`config.mk`:
```
export PLATFORM = ihp-sg13g2
export DESIGN_NAME = div_unit
export DESIGN_NICKNAME = d
export VERILOG_FILES = /design/src/rtl/div_unit.sv
export SDC_FILE = /design/constraint.sdc
export NUM_CORES = 1
export LEC_CHECK = 0
export BUFFER_PORTS_ARGS = -buffer_cell sg13g2_buf_2
export CORE_ASPECT_RATIO = 1.75
export CORE_MARGIN = 22
export CORE_UTILIZATION = 57
export DETAILED_ROUTE_END_ITERATION = 6
export GPL_TIMING_DRIVEN = 0
export PLACE_DENSITY = 0.8
export SLEW_MARGIN = 5
export SYNTH_ARGS = -nofsm -noshare
export SYNTH_HDL_FRONTEND = slang
export SYNTH_SLANG_ARGS = --single-unit
```
`constraint.sdc`:
```
create_clock -name clk -period 2.7 [get_ports clk]
set_clock_uncertainty 0.05 [all_clocks]
set_input_delay 0.135 -clock clk [delete_from_list [all_inputs] [get_ports clk]]
set_output_delay 0.135 -clock clk [all_outputs]
set_load 0.005 [all_outputs]
```
`src/rtl/div_unit.sv`:
```
// ============================================================================
// Module   : div_unit
// Brief    : Iterative radix-2 restoring divider for RV32M DIV/DIVU/REM/REMU,
//            raising a pipeline stall request while a divide is in flight.
// Revision : 1.0 - initial release
// ============================================================================
`default_nettype none

module div_unit #(
    parameter int XLEN = 32
) (
    input  logic            clk,
    input  logic            rst,
    input  logic            start,
    input  logic [1:0]      funct3,
    input  logic [XLEN-1:0] rs1_data,
    input  logic [XLEN-1:0] rs2_data,
    input  logic            abort,
    output logic            stall_req,
    output logic            busy,
    output logic [XLEN-1:0] result,
    output logic            result_valid
);

    localparam int CNT_W = $clog2(XLEN) + 1;

    localparam logic [1:0]       C_S_IDLE  = 2'd0;
    localparam logic [1:0]       C_S_BUSY  = 2'd1;
    localparam logic [1:0]       C_S_DONE  = 2'd2;
    localparam logic [CNT_W-1:0] C_STEPS   = CNT_W'(XLEN);
    localparam logic [CNT_W-1:0] C_LAST    = CNT_W'(1);
    localparam logic [XLEN-1:0]  C_INT_MIN = {1'b1, {(XLEN-1){1'b0}}};

    logic [1:0]      state_q,        state_d;
    logic [CNT_W-1:0] cnt_q,         cnt_d;
    logic [XLEN-1:0] dvd_q,          dvd_d;
    logic [XLEN-1:0] rem_q,          rem_d;
    logic [XLEN-1:0] dsr_q,          dsr_d;
    logic            is_rem_q,       is_rem_d;
    logic            neg_quo_q,      neg_quo_d;
    logic            neg_rem_q,      neg_rem_d;
    logic [XLEN-1:0] result_q,       result_d;
    logic            result_valid_q, result_valid_d;

    logic            w_is_signed;
    logic            w_is_rem;
    logic            w_rs1_neg;
    logic            w_rs2_neg;
    logic [XLEN-1:0] w_abs1;
    logic [XLEN-1:0] w_abs2;
    logic            w_div0;
    logic            w_ovf;
    logic            w_special;
    logic [XLEN-1:0] w_special_res;
    logic            w_issue;
    logic [XLEN:0]   w_rem_shift;
    logic [XLEN:0]   w_diff;
    logic            w_ge;
    logic [XLEN-1:0] w_rem_step;
    logic [XLEN-1:0] w_quo_step;
    logic [XLEN-1:0] w_final;

    // Operand decode and special-case detection, used only on the issue cycle
    assign w_is_signed   = ~funct3[0];
    assign w_is_rem      = funct3[1];
    assign w_rs1_neg     = w_is_signed & rs1_data[XLEN-1];
    assign w_rs2_neg     = w_is_signed & rs2_data[XLEN-1];
    assign w_abs1        = w_rs1_neg ? -rs1_data : rs1_data;
    assign w_abs2        = w_rs2_neg ? -rs2_data : rs2_data;
    assign w_div0        = (rs2_data == '0);
    assign w_ovf         = w_is_signed & (rs1_data == C_INT_MIN) & (rs2_data == '1);
    assign w_special     = w_div0 | w_ovf;
    assign w_special_res = w_div0 ? (w_is_rem ? rs1_data : '1)
                                  : (w_is_rem ? '0 : C_INT_MIN);
    assign w_issue       = (state_q == C_S_IDLE) & start & ~abort;

    // One restoring step; the extra bit keeps unsigned divisors >= 2^31 exact
    assign w_rem_shift = {rem_q, dvd_q[XLEN-1]};
    assign w_diff      = w_rem_shift - {1'b0, dsr_q};
    assign w_ge        = ~w_diff[XLEN];
    assign w_rem_step  = w_ge ? w_diff[XLEN-1:0] : w_rem_shift[XLEN-1:0];
    assign w_quo_step  = {dvd_q[XLEN-2:0], w_ge};
    assign w_final     = is_rem_q ? (neg_rem_q ? -w_rem_step : w_rem_step)
                                  : (neg_quo_q ? -w_quo_step : w_quo_step);

    always_ff @(posedge clk) begin
        if (rst) begin
            state_q        <= C_S_IDLE;
            cnt_q          <= '0;
            dvd_q          <= '0;
            rem_q          <= '0;
            dsr_q          <= '0;
            is_rem_q       <= 1'b0;
            neg_quo_q      <= 1'b0;
            neg_rem_q      <= 1'b0;
            result_q       <= '0;
            result_valid_q <= 1'b0;
        end else begin
            state_q        <= state_d;
            cnt_q          <= cnt_d;
            dvd_q          <= dvd_d;
            rem_q          <= rem_d;
            dsr_q          <= dsr_d;
            is_rem_q       <= is_rem_d;
            neg_quo_q      <= neg_quo_d;
            neg_rem_q      <= neg_rem_d;
            result_q       <= result_d;
            result_valid_q <= result_valid_d;
        end
    end

    always_comb begin
        state_d = state_q;
        if (abort) begin
            state_d = C_S_IDLE;
        end else begin
            case (state_q)
                C_S_IDLE: if (start)          state_d = w_special ? C_S_DONE : C_S_BUSY;
                C_S_BUSY: if (cnt_q == C_LAST) state_d = C_S_DONE;
                C_S_DONE:                     state_d = C_S_IDLE;
                default:                      state_d = C_S_IDLE;
            endcase
        end
    end

    always_comb begin
        cnt_d          = cnt_q;
        dvd_d          = dvd_q;
        rem_d          = rem_q;
        dsr_d          = dsr_q;
        is_rem_d       = is_rem_q;
        neg_quo_d      = neg_quo_q;
        neg_rem_d      = neg_rem_q;
        result_d       = result_q;
        result_valid_d = 1'b0;

        if (w_issue) begin
            dvd_d     = w_abs1;
            dsr_d     = w_abs2;
            rem_d     = '0;
            cnt_d     = C_STEPS;
            is_rem_d  = w_is_rem;
            neg_quo_d = w_rs1_neg ^ w_rs2_neg;
            neg_rem_d = w_rs1_neg;
            if (w_special) begin
                result_d       = w_special_res;
                result_valid_d = 1'b1;
            end
        end else if ((state_q == C_S_BUSY) && !abort) begin
            dvd_d = w_quo_step;
            rem_d = w_rem_step;
            cnt_d = cnt_q - C_LAST;
            // Sign fix lands on the final step so DONE only has to present it
            if (cnt_q == C_LAST) begin
                result_d       = w_final;
                result_valid_d = 1'b1;
            end
        end
    end

    assign stall_req    = w_issue | ((state_q == C_S_BUSY) & ~abort);
    assign busy         = (state_q != C_S_IDLE);
    assign result       = result_q;
    assign result_valid = result_valid_q;

endmodule

`default_nettype wire

```
==> impl_summary.log <==
[metrics] Cell variety after synth: 37
[metrics] max-slew violation total from the final report: 0
[metrics] floorplan die width: 202 um
[metrics] HPWL Detailed: 63300 um
[metrics] share of post-route cells with drive strength above 1: 15.7%
[metrics] clock period minus worst slack: 3.45 ns
[metrics] data arrival at the endpoint of the critical path: 3.65 ns
[metrics] Pwr per Cell Area: 237 nW/um^2
[metrics] GPL Wtd Cong: between 0.5 and 0.6
[metrics] post-DR wirelength/cell: 33.0 um
[metrics] violation count after the first detailed-route iteration: 2205
[metrics] sequential element share of the synthesized area: 27.5%
[metrics] placed cell area: 27400 um^2
[metrics] post-synthesis to final-layout area growth: 31.1%
[metrics] clock net sink count: 140
[metrics] peak supply drop: 10.8 mV
[metrics] I/O pin total: 105
[metrics] number of CTS-inserted buffers: 49
[metrics] transition time at the pin with the least slew margin: 0.509 ns
[metrics] main area contributors after synthesis: dfrbpq_1, nor2_1, xnor2_1
[metrics] CTS clk-pin slew, worst paths: approximately 0.03 ns
[metrics] cell with the largest stage delay on the worst path: a221oi_1
[metrics] dominant combinational cell family by area after synthesis: simple AND/OR/NAND/NOR gates
[metrics] result of the run: complete, but fails checks
[metrics] Metal4 routed WL: 22100 um
[metrics] worst hold path class: in2reg
[metrics] power after layout: 7.73 mW
[metrics] average cell area after synthesis: 12.2 um^2
[metrics] antenna viol nets, final: 0
[metrics] Non-Filler Cell Area, Final: 32700 um^2
[metrics] count of warnings emitted by yosys: 1
[metrics] total wire length: 86900 um
[metrics] Die Outline Area: 64800 um^2
[metrics] violated checks: max-fanout violations, negative setup slack
[metrics] setup repair after global routing missed its margin: yes
[metrics] number of nets in the layout: 2689
[metrics] total Metal3 wirelength after detailed routing: between 20000 and 30000 um
[metrics] antenna violations before repair: 0
[metrics] Relative slew margins: 79.7%
[metrics] fraction of synthesized area in multiplexers: 1.46%
[metrics] standby leakage power: 947 nW
[metrics] count of endpoints failing hold in the final timing report: 0
[metrics] routed length on Metal2: around 37000 um
[metrics] worst setup slack after layout: -0.752 ns
[metrics] first-pass GRT wire length: ~120000 um
[metrics] worst path required time: approximately 2.9 ns
[metrics] biggest area consumer among synthesized cells: dfrbpq_1
[metrics] effective utilization at floorplan: a little under three fifths
[metrics] count of mapped cells out of synthesis: 2044
[metrics] type of destination of the critical path: flop
[metrics] maximum root-to-sink buffer count: 3
[metrics] Vert. Die Dim: 321 um
[metrics] count of TritonRoute iterations in the first routing pass: 6
[metrics] DRC violations left: 0
[metrics] Mapped Area: 24900 um^2
[metrics] post-detailed-route via-to-cell ratio: 6.90
[metrics] simple logic cell fraction of the synthesized area: 34.0%
[metrics] complex-gate fraction of the synthesized area: 15.8%
[metrics] kind of critical path: reg2reg
[metrics] standard cell core area: roughly 44000 um^2
[metrics] xor/xnor share of the synthesized area: under 10%
[metrics] site row count: 73
[metrics] remaining global-route overflow: 0
[metrics] delay of the slowest critical-path stage: 0.36 ns
[metrics] port bufs: 72
[metrics] via total after detailed routing: 18100
[metrics] clock insertion delay at the later pin of the skew report: around 0.39 ns
[metrics] maximum fanout encountered on the critical timing path: 8
[metrics] Clk Tree Root Cell: buf_8
[metrics] tap cells: 0
[metrics] upper clock frequency limit: just under 300 MHz
[metrics] register bit total from synthesis: 140
[metrics] Synth top area share: between 20% and 30%
[metrics] H-tree levels: 5
[metrics] Post-synth top flop: dfrbpq_1
[metrics] via count of the first global-routing pass: roughly 16000
[metrics] number of diodes added for antenna fixing: 0
[metrics] maximum number of pins on one net before global-route repair: 17
[metrics] cells along the critical path: buf_2, buf_2, inv_1, nand2_1, a221oi_1, buf_1, nor2_1, nor4_1, a221oi_1, buf_4, and2_2, buf_16, buf_8, buf_1, and3_1, buf_2, o21ai_1, buf_1, and4_2, xnor2_1, o21ai_1, a221oi_1, nor3_1
[metrics] TritonCTS clock tree: built
[metrics] Overall Global Routing Usage: 16.5%
[metrics] startpoint kind of the worst setup timing path: flop
[metrics] Final period util: 128%
[metrics] count of final setup violators: 57
[metrics] number of max-cap violations: 0
[metrics] hold_ws: around 0.024 ns
[metrics] max-fanout violation count: 1
[metal layers]
metal,global-route usage (%),share of wire (%)
Metal5,0,0.26
Metal4,10.4,25
Metal3,18.4,32
Metal2,41.3,42
[cells in the final DEF (no fill, tap or decap), drive strengths merged]
cell type,n
nor2b,52
nand3b,10
xor2,43
dlygate4sd3,33
a221oi,38
and2,34
or2,29
inv,83
and3,12
a21o,29
nand3,80
xnor2,123
or3,14
nor2,274
nand4,41
nand2b,65
or4,15
tiehi,140
nor4,42
a21oi,177
and4,15
o21ai,141
dfrbpq,140
a22oi,12
buf,686
nand2,184
nor3,97
mux2,20
[synthesized netlist by cell type, types with 43 or more instances]
cell type and number:
buf_1 207, nand2_1 183, a21oi_1 174, nand3_1 80
nand2b_1 64, nor2b_1 51, xnor2_1 123, xor2_1 43
inv_1 71, dfrbpq_1 140, nor2_1 274, o21ai_1 141
nor3_1 95, buf_2 47
[report_power, final]
group / total [mW] / internal, mW / switching (mW)
logic: 2.16 / 0.972 / 1.19
registers: 2.93 / 2.91 / 0.0256
clock network: 2.64 / 1.77 / 0.861
total: 7.73 / 5.65 / 2.08
[area by class of cell]
class | count | area [um^2]
fill | 1858 | 10900
clock inverter | 12 | 65.3
multi-input combinational | 1547 | 15700
tie | 140 | 1020
inverter | 71 | 399
sequential | 140 | 6870
buffer | 265 | 2480
timing repair buffer | 405 | 4610
clock buffer | 49 | 1500
[sequential cells by signal, indices dropped and copies added (netlist names)]
register and count:
dsr_q 32, dvd_q 32, rem_q 32, result 32
cnt_q 6, state_q 2, is_rem_q 1, neg_quo_q 1
neg_rem_q 1, result_valid 1
[critical path, delay by kind of cell, from the launching register on]
| kind | cells | cell delay, ns |
|---|---|---|
| buf+inv | 10 | 1.15 |
| compound gates | 5 | 0.96 |
| simple gates | 7 | 0.90 |
| flops | 1 | 0.17 |
| xor+xnor | 1 | 0.11 |
[through the flow]
| step | setup WS (ns) | util, % | TNS, ns | cells |
|---|---|---|---|---|
| 3_3_place_gp | -0.753 | 61.1 | -18.78 | 2255 |
| 2_1_floorplan | -0.0691 | - | -0.0831 | 2183 |
| 3_5_place_dp | -1.65 | 62.9 | -62.54 | 2363 |
| 4_1_cts | -0.643 | 71.9 | -17.33 | 2544 |
| 5_1_grt | -0.811 | 75.0 | -27.12 | 2629 |
| 6_report | -0.752 | 75.0 | -23.57 | 2629 |
[path summary, 6_finish.rpt]
path | slack [ns] | to | startpoint | cells past startpoint
worst min-delay path | 0.02 | dsr_q[16] | rs2_data[16] | 4
worst max register to register | -0.75 | result[13] | rem_q[19] | 23
worst max-delay path | -0.75 | result[13] | rem_q[19] | 23
worst min register to register | 0.27 | result[8] | result[8] | 2
[kinds of logic after synthesis]
family	Yosys count
other	1
muxes	20
and+or+nand+nor	964
AOI/OAI and AO/OA	397
buffers and inverters	356
DFF	140
xor gates and xnor gates	166
[what timing repair did]
action / CTS / global route
hold buffers: 32 / 1
hold endpoints to repair: 35 / 1
setup buffers: 90 / 124
pin swaps: 89 / 118
gates resized for setup: 173 / 142
cloned: 0 / 0
setup endpoints to repair: 64 / 63
No activity file was read; power rests on OpenSTA's default activity.
